--- src/rtl/pipe_flow_ctrl.sv ---
// pipe_flow_ctrl: flow controller for an NUM_STAGES-deep LC-3b pipeline.
// It turns per-stage stall and flush requests into latch load enables,
// NOP-inject selects and PC strobes. It also tracks a registered valid bit
// per inter-stage latch, and keeps a flush that arrives while its stage is
// held until that stage is free.
// Optional macro PIPE_PERF_CNT_EN adds saturating stall and flush counters.
//
// Handshake: a latch advances only when load_en[i]=1. A stage that raises
// stall_req keeps its own contents and freezes every younger stage. The
// first older latch boundary then receives a bubble. Flushes are applied
// when the requesting stage is not held. Otherwise they are remembered
// and applied on the first cycle that stage can move.
module pipe_flow_ctrl #(
  parameter int NUM_STAGES = 5,
  parameter int CNT_W      = 16
) (
  input  logic                  clk,
  input  logic                  reset,
  input  logic                  fetch_valid,
  input  logic [NUM_STAGES-1:0] stall_req,
  input  logic [NUM_STAGES-1:0] flush_req,
  output logic [NUM_STAGES-2:0] load_en,
  output logic [NUM_STAGES-2:0] bubble,
  output logic                  pc_load,
  output logic                  pc_redirect,
  output logic                  flush_ack,
`ifdef PIPE_PERF_CNT_EN
  output logic [CNT_W-1:0]      stall_cnt,
  output logic [CNT_W-1:0]      flush_cnt,
`endif
  output logic [NUM_STAGES-2:0] valid
);

  localparam int SW = (NUM_STAGES > 1) ? $clog2(NUM_STAGES) : 1;

  logic                  pend_valid;
  logic [SW-1:0]         pend_stage;

  logic [NUM_STAGES-1:0] req_vec;
  logic [NUM_STAGES-1:0] hold_raw;
  logic [NUM_STAGES-1:0] hold;
  logic [NUM_STAGES-1:0] younger_mask;
  logic [NUM_STAGES-1:0] stall_m;
  logic                  eff_found;
  logic [SW-1:0]         eff_stage;
  logic                  flush_apply;
  logic                  flush_defer;
  logic [NUM_STAGES-2:0] valid_prev;

  // Pick the oldest flush source, and derive hold chains, enables, bubbles and PC strobes.
  always_comb begin
    req_vec      = flush_req & ~NUM_STAGES'(1);
    hold_raw     = '0;
    hold         = '0;
    younger_mask = '0;
    eff_found    = 1'b0;
    eff_stage    = '0;
    load_en      = '1;
    bubble       = '0;
    pc_load      = 1'b0;
    pc_redirect  = 1'b0;
    flush_ack    = 1'b0;

    if (pend_valid) req_vec[pend_stage] = 1'b1;

    hold_raw[NUM_STAGES-1] = stall_req[NUM_STAGES-1];
    for (int k = NUM_STAGES-2; k >= 0; k--) hold_raw[k] = hold_raw[k+1] | stall_req[k];

    // Ascending scan: the last hit is the oldest requester.
    for (int k = 1; k < NUM_STAGES; k++) begin
      if (req_vec[k]) begin
        eff_found = 1'b1;
        eff_stage = SW'(k);
      end
    end

    flush_apply = eff_found && !hold_raw[eff_stage];
    flush_defer = eff_found &&  hold_raw[eff_stage];

    for (int k = 0; k < NUM_STAGES; k++) younger_mask[k] = flush_apply && (SW'(k) < eff_stage);

    // Stages being squashed cannot hold the pipe back.
    stall_m = stall_req & ~younger_mask;
    hold[NUM_STAGES-1] = stall_m[NUM_STAGES-1];
    for (int k = NUM_STAGES-2; k >= 0; k--) hold[k] = hold[k+1] | stall_m[k];

    for (int i = 0; i < NUM_STAGES-1; i++) begin
      load_en[i] = !hold[i+1];
      bubble[i]  = hold[i] && !hold[i+1];
    end
    bubble = bubble | younger_mask[NUM_STAGES-2:0];

    pc_load     = !hold[0] || flush_apply;
    pc_redirect = flush_apply;
    flush_ack   = flush_apply;

    if (reset) begin
      load_en     = '1;
      bubble      = '1;
      pc_load     = 1'b0;
      pc_redirect = 1'b0;
      flush_ack   = 1'b0;
      flush_apply = 1'b0;
      flush_defer = 1'b0;
    end
  end

  assign valid_prev = {valid[NUM_STAGES-3:0], fetch_valid};

  // Valid bits follow the data through each latch; the pending flush is kept until it can apply.
  always_ff @(posedge clk) begin
    if (reset) begin
      valid      <= '0;
      pend_valid <= 1'b0;
      pend_stage <= '0;
    end else begin
      for (int i = 0; i < NUM_STAGES-1; i++)
        if (load_en[i]) valid[i] <= bubble[i] ? 1'b0 : valid_prev[i];
      if (flush_apply) begin
        pend_valid <= 1'b0;
      end else if (flush_defer) begin
        pend_valid <= 1'b1;
        pend_stage <= eff_stage;
      end
    end
  end

`ifdef PIPE_PERF_CNT_EN
  // Saturating counters of lost fetch cycles and applied flushes.
  always_ff @(posedge clk) begin
    if (reset) begin
      stall_cnt <= '0;
      flush_cnt <= '0;
    end else begin
      if (!pc_load && (stall_cnt != '1)) stall_cnt <= stall_cnt + 1'b1;
      if (flush_ack && (flush_cnt != '1)) flush_cnt <= flush_cnt + 1'b1;
    end
  end
`endif

endmodule

--- config.mk ---
export PLATFORM = ihp-sg13g2
export DESIGN_NAME = pipe_flow_ctrl
export DESIGN_NICKNAME = d
export VERILOG_FILES = /design/src/rtl/pipe_flow_ctrl.sv
export SDC_FILE = /design/constraint.sdc
export NUM_CORES = 1
export LEC_CHECK = 0
export ABC_AREA = 1
export BUFFER_PORTS_ARGS = -buffer_cell sg13g2_buf_4
export CORE_AREA = 22 22 85 88
export CTS_CLUSTER_SIZE = 4
export DETAILED_ROUTE_END_ITERATION = 8
export DIE_AREA = 0 0 107 110
export GPL_TIMING_DRIVEN = 0
export PLACE_DENSITY_LB_ADDON = 0.1
export SLEW_MARGIN = 30
export SYNTH_ARGS = -nofsm -noshare
export SYNTH_HDL_FRONTEND = slang
export SYNTH_SLANG_ARGS = --single-unit
--- constraint.sdc ---
create_clock -name clk -period 1.4 [get_ports clk]
set_input_delay 0.28 -clock clk [delete_from_list [all_inputs] [get_ports clk]]
set_output_delay 0.28 -clock clk [all_outputs]
set_load 0.02 [all_outputs]
==> results.py, run 1 <==
metrics = {
    "min_path": {
        "hold_path_depth": 3,
        "hold_path_class": "in2reg",
    },
    "yosys": {
        "synth.area.top_cells": "dfrbpq_1, nand2_2, nand2_1",
        "ys_seq_elements": 8,
        "avgSynthCellArea_um2": 12.1,
        "yosysSeqAreaShare_pct": 33.3,
        "yosysTopAreaCellShare_pct": 33.3,
        "ys_types": 21,
        "syn_inst": 97,
        "synthesis.area_um2": 1180,
        "yosysWarnings": 1,
        "synth_top_cell_by_area": "dfrbpq_1",
    },
    "global_routing": {
        "overflow": 0,
        "grt_use_total_pct": 3.67,
        "antenna_found_initial": 0,
        "grt_pass1_vias": 805,
        "grt_pass1_wl_um": 4670,
        "grt_max_degree": 9,
    },
    "floorplanning": {
        "core_area_um2": 4040,
        "floorplan.initialDensity_pct": 29.1,
        "die_w_um": 107,
        "die-area_um2": 11800,
        "row_count": 17,
        "fp.dieH_um": 110,
        "tap_cells": 0,
        "io_pins": 28,
    },
    "sta": {
        "setup_violations": 11,
        "drv_fanout": 0,
        "slew_headroom_pct": 91.7,
        "fin_crit_sh_pct": 122,
        "fmax_mhz": 585,
        "drv_slew": 0,
        "holdWs_ns": 0.315,
        "finClkSkew_ns": 0.00139,
        "hold_viol_final": 0,
        "layout_min_cycle_time_ns": 1.71,
        "worst_slack_ns": -0.308,
        "rsz0062_at_grt": "true",
        "tightest_slew_ns": 0.208,
    },
    "power_and_ir_drop": {
        "powerDensity_nw_per_um2": 325,
        "ir_worst_vdd_mv": 4.68,
        "p_leak_nw": 139,
    },
    "route": {
        "dr.pass1.iters": 4,
        "routed_via_density": 4.69,
        "ant_nets": 0,
        "routed-wl-metal4_um": 63,
        "drc": 0,
        "avgRoutedWirePerCell_um": 18.4,
        "wl_um": 3060,
        "wl_metal3_um": 1200,
        "wirelength_metal2_um": 1790,
        "first_iter_violations": 29,
        "vias": 778,
    },
    "cts": {
        "clock-sinks": 8,
        "cts_buffers": 3,
        "clkTransAtPathRegs_ns": 0.05,
        "tritoncts": "built",
        "h-tree-depth": 1,
        "clkLatencyLatePin_ns": 0.15,
        "root_buffer": "buf_2",
        "clk_path_buf_depth": 2,
    },
    "cells_and_area": {
        "drive_gt1_share_pct": 48.2,
        "layout_commonest_cell": "buf_1",
        "nets": 181,
        "antenna_cells": 0,
        "areaGrowthSynthToFinish_pct": 67.4,
        "final_cells": 166,
        "nFillCells": 268,
        "layout_common_cells": "buf_1, buf_4, nand2_2, inv_1, nand2_1",
    },
    "setup_path": {
        "crit_slowest_cell": "dfrbpq_2",
        "critPathArrivalTime_ns": 1.43,
        "cp-start-kind": "register",
        "critPathKind": "reg2out",
        "path_cells": "inv_4 -> nand2_2 -> nor2_2 -> nor2b_2 -> nand2_2 -> nand2_2 -> nand2_2 -> nand2_2 -> nand2_2 -> nand2_2 -> nand2_2 -> nand2_2 -> nand2_2 -> buf_1 -> buf_2 -> a21oi_2 -> a21oi_2 -> inv_2 -> buf_8",
        "cp_num_cells": 19,
        "max_stage_delay_ns": 0.22,
        "cp_max_fo": 3,
        "end_kind": "output pin",
        "crit_required_ns": 1.12,
        "rr_worst_depth": 20,
        "crit_buf_inv": 5,
        "cp_common_cell": "nand2_2",
        "cp_top_family": "simple AND/OR/NAND/NOR gates",
    },
    "job": {
        "drv_cap": 0,
    },
    "place": {
        "placed_cells": 131,
        "place_ws_ns": -0.299,
        "place_hpwl_um": 2260,
        "globalplace.congestion": 0.501,
        "portBuffers": 26,
    },
    "run_status": {
        "violations": "negative setup slack",
        "outcome": "complete, but fails checks",
    },
}
==> kinds of logic after synthesis <==
| family | share of synthesized area (%) |
|---|---|
| simple gates | 37.5 |
| compound gates | 17.1 |
| buf+inv | 11.4 |
| flops | 33.3 |
| other cells | 0.617 |
==> path summary, 6_finish.rpt <==
check	endpoint	slack, ns	start
worst min register to register	valid[2]	0.32	valid[2]
worst min-delay path	valid[3]	0.31	stall_req[4]
worst max register to register	valid[0]	-0.06	pend_stage[2]
worst max-delay path	bubble[1]	-0.31	pend_stage[2]
==> through the flow <==
stage | instance area (um^2) | power, mW | TNS, ns | utilization (%)
4_1_cts | 1850 | 0.622 | -1.75 | 45.8
3_3_place_gp | 1610 | 0.493 | -0.866 | 39.8
5_1_grt | 1970 | 0.671 | -3.49 | 48.7
2_1_floorplan | 1230 | 0.426 | -0.189 | -
3_5_place_dp | 1610 | 0.496 | -0.943 | 40.0
6_report | 1970 | 0.640 | -2.03 | 48.7
==> tightest hold or removal path: stages <==
cell and delay (ns):
buf_4 0.06, nor2_1 0.05, nor3_1 0.04
==> power by group <==
part,internal (mW),switching (mW)
Clock,0.0425,0.0534
Combinational,0.101,0.105
Sequential,0.328,0.00982
Total,0.472,0.169
==> state kept, by name, summed over array words and instances, names as in the netlist <==
name        flops
valid           4
pend_stage      3
pend_valid      1
==> repair_timing <==
action                                  CTS  global route
endpoints found under the setup margin    9            14
gates cloned                              0             0
setup buffers                            24            11
pin swaps                                 6            15
resized for setup                        13            14
hold buffers                              0             0
==> metal layers <==
layer	part of all wire (%)	vias to the layer above	global-route usage, %
Metal2	59	321	9.60
Metal5	0	-	0
Metal3	39	15	5.51
Metal1	-	442	-
Metal4	2.1	0	0
==> Yosys cell counts <==
library cell and number:
inv_4 2, nand2_1 13, a22oi_1 1, nor3_2 1, tiehi 1, dfrbpq_1 8
buf_1 1, buf_4 1, nor3_1 1, o21ai_1 7, nand3_1 4, nand2_2 16
nor2b_2 1, nand4_1 1, inv_2 2, a21oi_1 8, nor2_2 2, a21o_1 2
a21oi_2 2, nor2_1 9, inv_1 14
==> layout make-up <==
type / instances / area (um^2) / share of cell area (%)
clock buffer: 3 / 27.2 / 1.38
buffer: 2 / 21.8 / 1.11
inverter: 18 / 120 / 6.08
sequential: 8 / 399 / 20.3
multi-input combinational: 68 / 691 / 35.1
timing repair buffer: 59 / 651 / 33.1
tie: 8 / 58.1 / 2.95
Power figures use the tool's default switching activity.
==> run 2, diff against run 1 <==
--- a/config.mk
+++ b/config.mk
@@ -5,7 +5,6 @@
 export SDC_FILE = /design/constraint.sdc
 export NUM_CORES = 1
 export LEC_CHECK = 0
-export ABC_AREA = 1
 export BUFFER_PORTS_ARGS = -buffer_cell sg13g2_buf_4
 export CORE_AREA = 22 22 85 88
 export CTS_CLUSTER_SIZE = 4
==> results.py, run 2 <==
metrics = {
    "cells_and_area": {
        "areaGrowthSynthToFinish_pct": 71.8,
        "layout_commonest_cell": "buf_4",
        "nFillCells": 258,
        "antenna_cells": 0,
        "layout_common_cells": "buf_4, buf_1, buf_2, tiehi",
        "reg_top3": "valid: 4 flops, pend_stage: 3 flops, pend_valid: 1 flops",
        "nets": 168,
        "final_cells": 153,
        "seq_area_um2": 399,
        "drive_gt1_share_pct": 43.1,
        "fin_util_pct": 50.2,
        "regMostFlops": "valid",
        "multi_input_area_um2": 816,
        "largest_reg_flops": 4,
    },
    "yosys": {
        "yosysWarnings": 1,
        "yosysSeqAreaShare_pct": 33.2,
        "netlist_top_cells_count": "a21oi_1, dfrbpq_1, nor2_1",
        "ys_seq_elements": 8,
        "synth_ff_type": "dfrbpq_1",
        "synth.area.top_cells": "dfrbpq_1, a21oi_1, o21ai_1",
        "yosysTopAreaCellShare_pct": 33.2,
        "synthesis.area_um2": 1180,
        "synth_top_cell_by_area": "dfrbpq_1",
        "syn_inst": 87,
        "avgSynthCellArea_um2": 13.6,
        "ys_types": 26,
    },
    "route": {
        "first_iter_violations": 70,
        "avgRoutedWirePerCell_um": 23.8,
        "vias": 818,
        "drc": 0,
        "ant_nets": 0,
        "routed_via_density": 5.35,
        "dr.pass1.iters": 4,
        "wl_um": 3650,
    },
    "cts": {
        "tritoncts": "built",
        "cts_buffers": 3,
        "clk_path_buf_depth": 2,
        "h-tree-depth": 1,
        "clock-sinks": 8,
        "clkTransAtPathRegs_ns": 0.06,
        "root_buffer": "buf_2",
        "clkLatencyLatePin_ns": 0.16,
    },
    "floorplanning": {
        "row_count": 17,
        "fp.dieH_um": 110,
        "io_pins": 28,
        "die-area_um2": 11800,
        "floorplan.initialDensity_pct": 29.2,
        "tap_cells": 0,
        "die_w_um": 107,
        "core_area_um2": 4040,
    },
    "sta": {
        "slew_headroom_pct": 91.9,
        "layout_min_cycle_time_ns": 1.49,
        "rsz0062_at_grt": "true",
        "drv_fanout": 0,
        "drv_slew": 0,
        "worst_slack_ns": -0.0854,
        "fin_crit_sh_pct": 106,
        "fmax_mhz": 673,
        "setup_violations": 8,
        "tightest_slew_ns": 0.203,
        "finClkSkew_ns": 0.00383,
        "hold_viol_final": 0,
    },
    "global_routing": {
        "antenna_found_initial": 0,
        "grt_pass1_wl_um": 5500,
        "grt_max_degree": 9,
        "overflow": 0,
        "grt_use_total_pct": 4.30,
        "grt_pass1_vias": 830,
    },
    "power_and_ir_drop": {
        "powerDensity_nw_per_um2": 303,
        "p_leak_nw": 138,
        "ir_worst_vdd_mv": 1.96,
    },
    "setup_path": {
        "crit_required_ns": 1.12,
        "critPathKind": "reg2out",
        "critPathArrivalTime_ns": 1.21,
        "cp-start-kind": "register",
        "cp_max_fo": 3,
        "end_kind": "output pin",
    },
    "job": {
        "drv_cap": 0,
    },
    "run_status": {
        "outcome": "complete, but fails checks",
        "violations": "negative setup slack",
    },
    "place": {
        "placed_cells": 122,
        "globalplace.congestion": 0.508,
        "portBuffers": 26,
        "place_hpwl_um": 2550,
    },
    "min_path": {
        "hold_path_class": "reg2reg",
    },
}
run 2: worst paths after layout:
| check | start | to | slack [ns] | cells past startpoint |
|---|---|---|---|---|
| worst max-delay path | pend_stage[0] | bubble[0] | -0.09 | 8 |
| worst min-delay path | valid[1] | valid[1] | 0.33 | 2 |
| worst max register to register | pend_stage[0] | pend_stage[2] | 0.02 | 10 |
| worst min register to register | valid[1] | valid[1] | 0.33 | 2 |
run 2: through the flow:
stage / setup WS, ns / TNS (ns) / hold slack [ns] / area (um^2) / power [mW]
after floorplan: 0.00183 / 0 / 0.302 / 1240 / 0.403
after global placement: -0.0793 / -0.108 / 0.320 / 1620 / 0.463
after detailed placement: -0.0899 / -0.122 / 0.318 / 1630 / 0.466
after CTS: -0.0622 / -0.200 / 0.333 / 1910 / 0.596
after global routing: -0.190 / -1.18 / 0.352 / 2030 / 0.641
final: -0.0854 / -0.401 / 0.332 / 2030 / 0.613
run 2: kinds of logic (layout without fill, tap and decap cells):
| group | count (synthesis) | after routing | synth area share [%] |
|---|---|---|---|
| buffers and inverters | 6 | 65 | 3.08 |
| AO/OA/AOI/OAI | 22 | 22 | 19.2 |
| other | 1 | 8 | 0.615 |
| multiplexers | 3 | 3 | 4.62 |
| AND/OR/NAND/NOR | 47 | 47 | 39.2 |
| flip-flops | 8 | 8 | 33.2 |
run 2: worst max-delay path, cell delays in order (launching register included):
cell	delay, ns
dfrbpq_2	0.20
nor2b_2	0.12
buf_2	0.10
buf_2	0.10
a21oi_2	0.08
nor4_2	0.16
nor2_2	0.07
o21ai_1	0.10
buf_4	0.12
run 2: cell type report:
| cell class | count | share of cell area, % |
|---|---|---|
| multi-input cells | 72 | 40.3 |
| clock buffers | 3 | 1.34 |
| repair buffers | 56 | 33.9 |
| tie cells | 8 | 2.86 |
| plain buffers | 2 | 0.806 |
| inverters | 4 | 1.07 |
| flip-flops and latches | 8 | 19.7 |
run 2: what timing repair did:
action                                  in CTS  in global routing
endpoints found under the setup margin       7                 13
pin swaps                                   14                 11
gates resized for setup                     22                 13
setup buffers                               21                  8
hold buffers                                 0                  0
run 2: where the power goes:
part / total [mW] / switching, mW / internal, mW
logic: 0.187 / 0.0872 / 0.100
clock network: 0.0988 / 0.0561 / 0.0426
registers: 0.327 / 0.00653 / 0.321
total: 0.613 / 0.150 / 0.464
run 2: per-layer routing:
metal / track usage [%] / vias up / routed length [um]
Metal1: - / 441 / -
Metal2: 12.0 / 360 / 2160
Metal3: 5.92 / 17 / 1410
Metal4: 0 / 0 / 78
Metal5: 0 / - / 0
==> run 3, diff against run 2 <==
--- a/config.mk
+++ b/config.mk
@@ -5,6 +5,7 @@
 export SDC_FILE = /design/constraint.sdc
 export NUM_CORES = 1
 export LEC_CHECK = 0
+export ABC_AREA = 1
 export BUFFER_PORTS_ARGS = -buffer_cell sg13g2_buf_4
 export CORE_AREA = 22 22 85 88
 export CTS_CLUSTER_SIZE = 4
==> constraint.sdc (replaced) <==
create_clock -name clk -period 1.4 [get_ports clk]
set_input_delay 0.07 -clock clk [delete_from_list [all_inputs] [get_ports clk]]
set_output_delay 0.07 -clock clk [all_outputs]
set_load 0.02 [all_outputs]
==> results.py, run 3 (synthesis gave the netlist of run 1 again) <==
metrics = {
    "sta": {
        "drv_slew": 0,
        "fmax_mhz": 680,
        "drv_fanout": 0,
        "finClkSkew_ns": 0.00200,
        "layout_min_cycle_time_ns": 1.47,
        "setup_violations": 4,
        "fin_crit_sh_pct": 105,
        "tightest_slew_ns": 0.195,
        "hold_viol_final": 0,
        "worst_slack_ns": -0.0716,
        "rsz0062_at_grt": "true",
        "slew_headroom_pct": 92.2,
    },
    "setup_path": {
        "cp_top_family": "simple AND/OR/NAND/NOR gates",
        "cp_max_fo": 3,
        "crit_slowest_cell": "dfrbpq_2",
        "end_kind": "output pin",
        "r2r-start": "pend_valid",
        "critPathArrivalTime_ns": 1.40,
        "path_cells": "nand2_2 -> inv_2 -> nand2_1 -> nand2_2 -> nand2_2 -> nand2_2 -> nand2_2 -> nand2_2 -> nand2_2 -> nand2_2 -> nand2_2 -> nand2_2 -> nand2_2 -> nand2_2 -> nand2_2 -> a21oi_2 -> inv_2 -> o21ai_1 -> buf_4",
        "cp-start-kind": "register",
        "critPathKind": "reg2out",
        "crit_buf_inv": 3,
        "crit_required_ns": 1.33,
        "max_stage_delay_ns": 0.21,
        "cp_common_cell": "nand2_2",
        "startpoint": "pend_valid",
    },
    "route": {
        "routed-wl-metal4_um": 16,
        "ant_nets": 0,
        "wl_metal3_um": 1140,
        "first_iter_violations": 29,
        "wl_um": 2830,
        "avgRoutedWirePerCell_um": 18.3,
        "wirelength_metal2_um": 1680,
        "drc": 0,
        "vias": 724,
        "routed_via_density": 4.67,
        "dr.pass1.iters": 4,
    },
    "min_path": {
        "min_from": "fetch_valid",
        "hold_path_class": "in2reg",
    },
    "floorplanning": {
        "die-area_um2": 11800,
        "row_count": 17,
        "tap_cells": 0,
        "core_area_um2": 4040,
        "fp.dieH_um": 110,
        "floorplan.initialDensity_pct": 29.1,
        "die_w_um": 107,
        "io_pins": 28,
    },
    "global_routing": {
        "overflow": 0,
        "grt_pass1_wl_um": 4360,
        "grt_max_degree": 9,
        "grt_pass1_vias": 735,
        "antenna_found_initial": 0,
        "grt_use_total_pct": 3.43,
    },
    "cts": {
        "cts_buffers": 3,
        "cts_hold_buffers": 0,
        "clock-sinks": 8,
        "tritoncts": "built",
        "clk_path_buf_depth": 2,
        "root_buffer": "buf_2",
        "clkTransAtPathRegs_ns": 0.05,
        "h-tree-depth": 1,
        "clkLatencyLatePin_ns": 0.15,
    },
    "cells_and_area": {
        "areaGrowthSynthToFinish_pct": 58.6,
        "reg_top3": "valid: 4 flops, pend_stage: 3 flops, pend_valid: 1 flops",
        "layout_common_cells": "buf_4, nand2_2, buf_1, inv_1, nand2_1",
        "antenna_cells": 0,
        "largest_reg_flops": 4,
        "fin_util_pct": 46.2,
        "drive_gt1_share_pct": 50.3,
        "nets": 170,
        "layout_commonest_cell": "buf_4",
        "regMostFlops": "valid",
    },
    "run_status": {
        "violations": "negative setup slack",
        "outcome": "complete, but fails checks",
    },
    "power_and_ir_drop": {
        "ir_worst_vdd_mv": 3.06,
        "powerDensity_nw_per_um2": 331,
        "p_leak_nw": 145,
        "power.total_uw": 618,
    },
    "job": {
        "drv_cap": 0,
    },
    "place": {
        "portBuffers": 26,
        "place_hpwl_um": 2210,
        "globalplace.congestion": 0.501,
    },
}
[run 3: per-stage QoR]
stage               worst slack [ns]  hold WS, ns  instance area [um^2]  instances  setup TNS, ns
finish                       -0.0716       0.0892                  1870        155         -0.133
global route                  -0.190        0.104                  1870        155         -0.931
CTS                          -0.0914       0.0922                  1750        147         -0.272
detailed placement           -0.0476        0.263                  1610        131        -0.0476
global placement             -0.0283        0.258                  1600        130        -0.0283
floorplan                     0.0554        0.173                  1230        104              0
[run 3: layer usage]
metal	share of wire [%]	global-route usage, %	vias to the layer above
Metal3	40	5.22	5
Metal1	-	-	418
Metal4	0.56	0	0
Metal5	0	0	-
Metal2	59	8.91	301
[run 3: what timing repair did]
item,in CTS,in global routing
pin swaps,4,11
endpoints found under the setup margin,6,12
gates resized for setup,7,14
setup buffers,13,9
[run 3: final timing paths]
path | endpoint | slack, ns | cells after the start
min | valid[0] | 0.09 | 3
min reg2reg | valid[2] | 0.32 | 2
max | bubble[0] | -0.07 | 19
max reg2reg | valid[0] | 0 | 20
[run 3: cell type report]
class / instances / area [um^2]
plain buffers: 2 / 21.8
clock buffers: 3 / 27.2
fillers: 270 / 2180
inverters: 18 / 118
multi-input cells: 68 / 688
flip-flops and latches: 8 / 399
tie cells: 8 / 58.1
repair buffers: 48 / 553
[run 3: worst register-to-register path: stages, from the launching register on]
cell	delay (ns)
dfrbpq_2	0.21
nand2_2	0.06
inv_2	0.04
nand2_1	0.06
nand2_2	0.05
nand2_2	0.05
nand2_2	0.03
nand2_2	0.05
nand2_2	0.04
nand2_2	0.04
nand2_2	0.04
nand2_2	0.05
nand2_2	0.05
nand2_2	0.06
nand2_2	0.04
nand2_2	0.06
a21oi_2	0.08
buf_1	0.10
buf_1	0.07
nand4_1	0.08
nand2_1	0.05
[run 3: power by group]
part	switching, mW	internal, mW
Combinational	0.0989	0.0898
Sequential	0.00957	0.328
Clock	0.0492	0.0424
Total	0.158	0.460
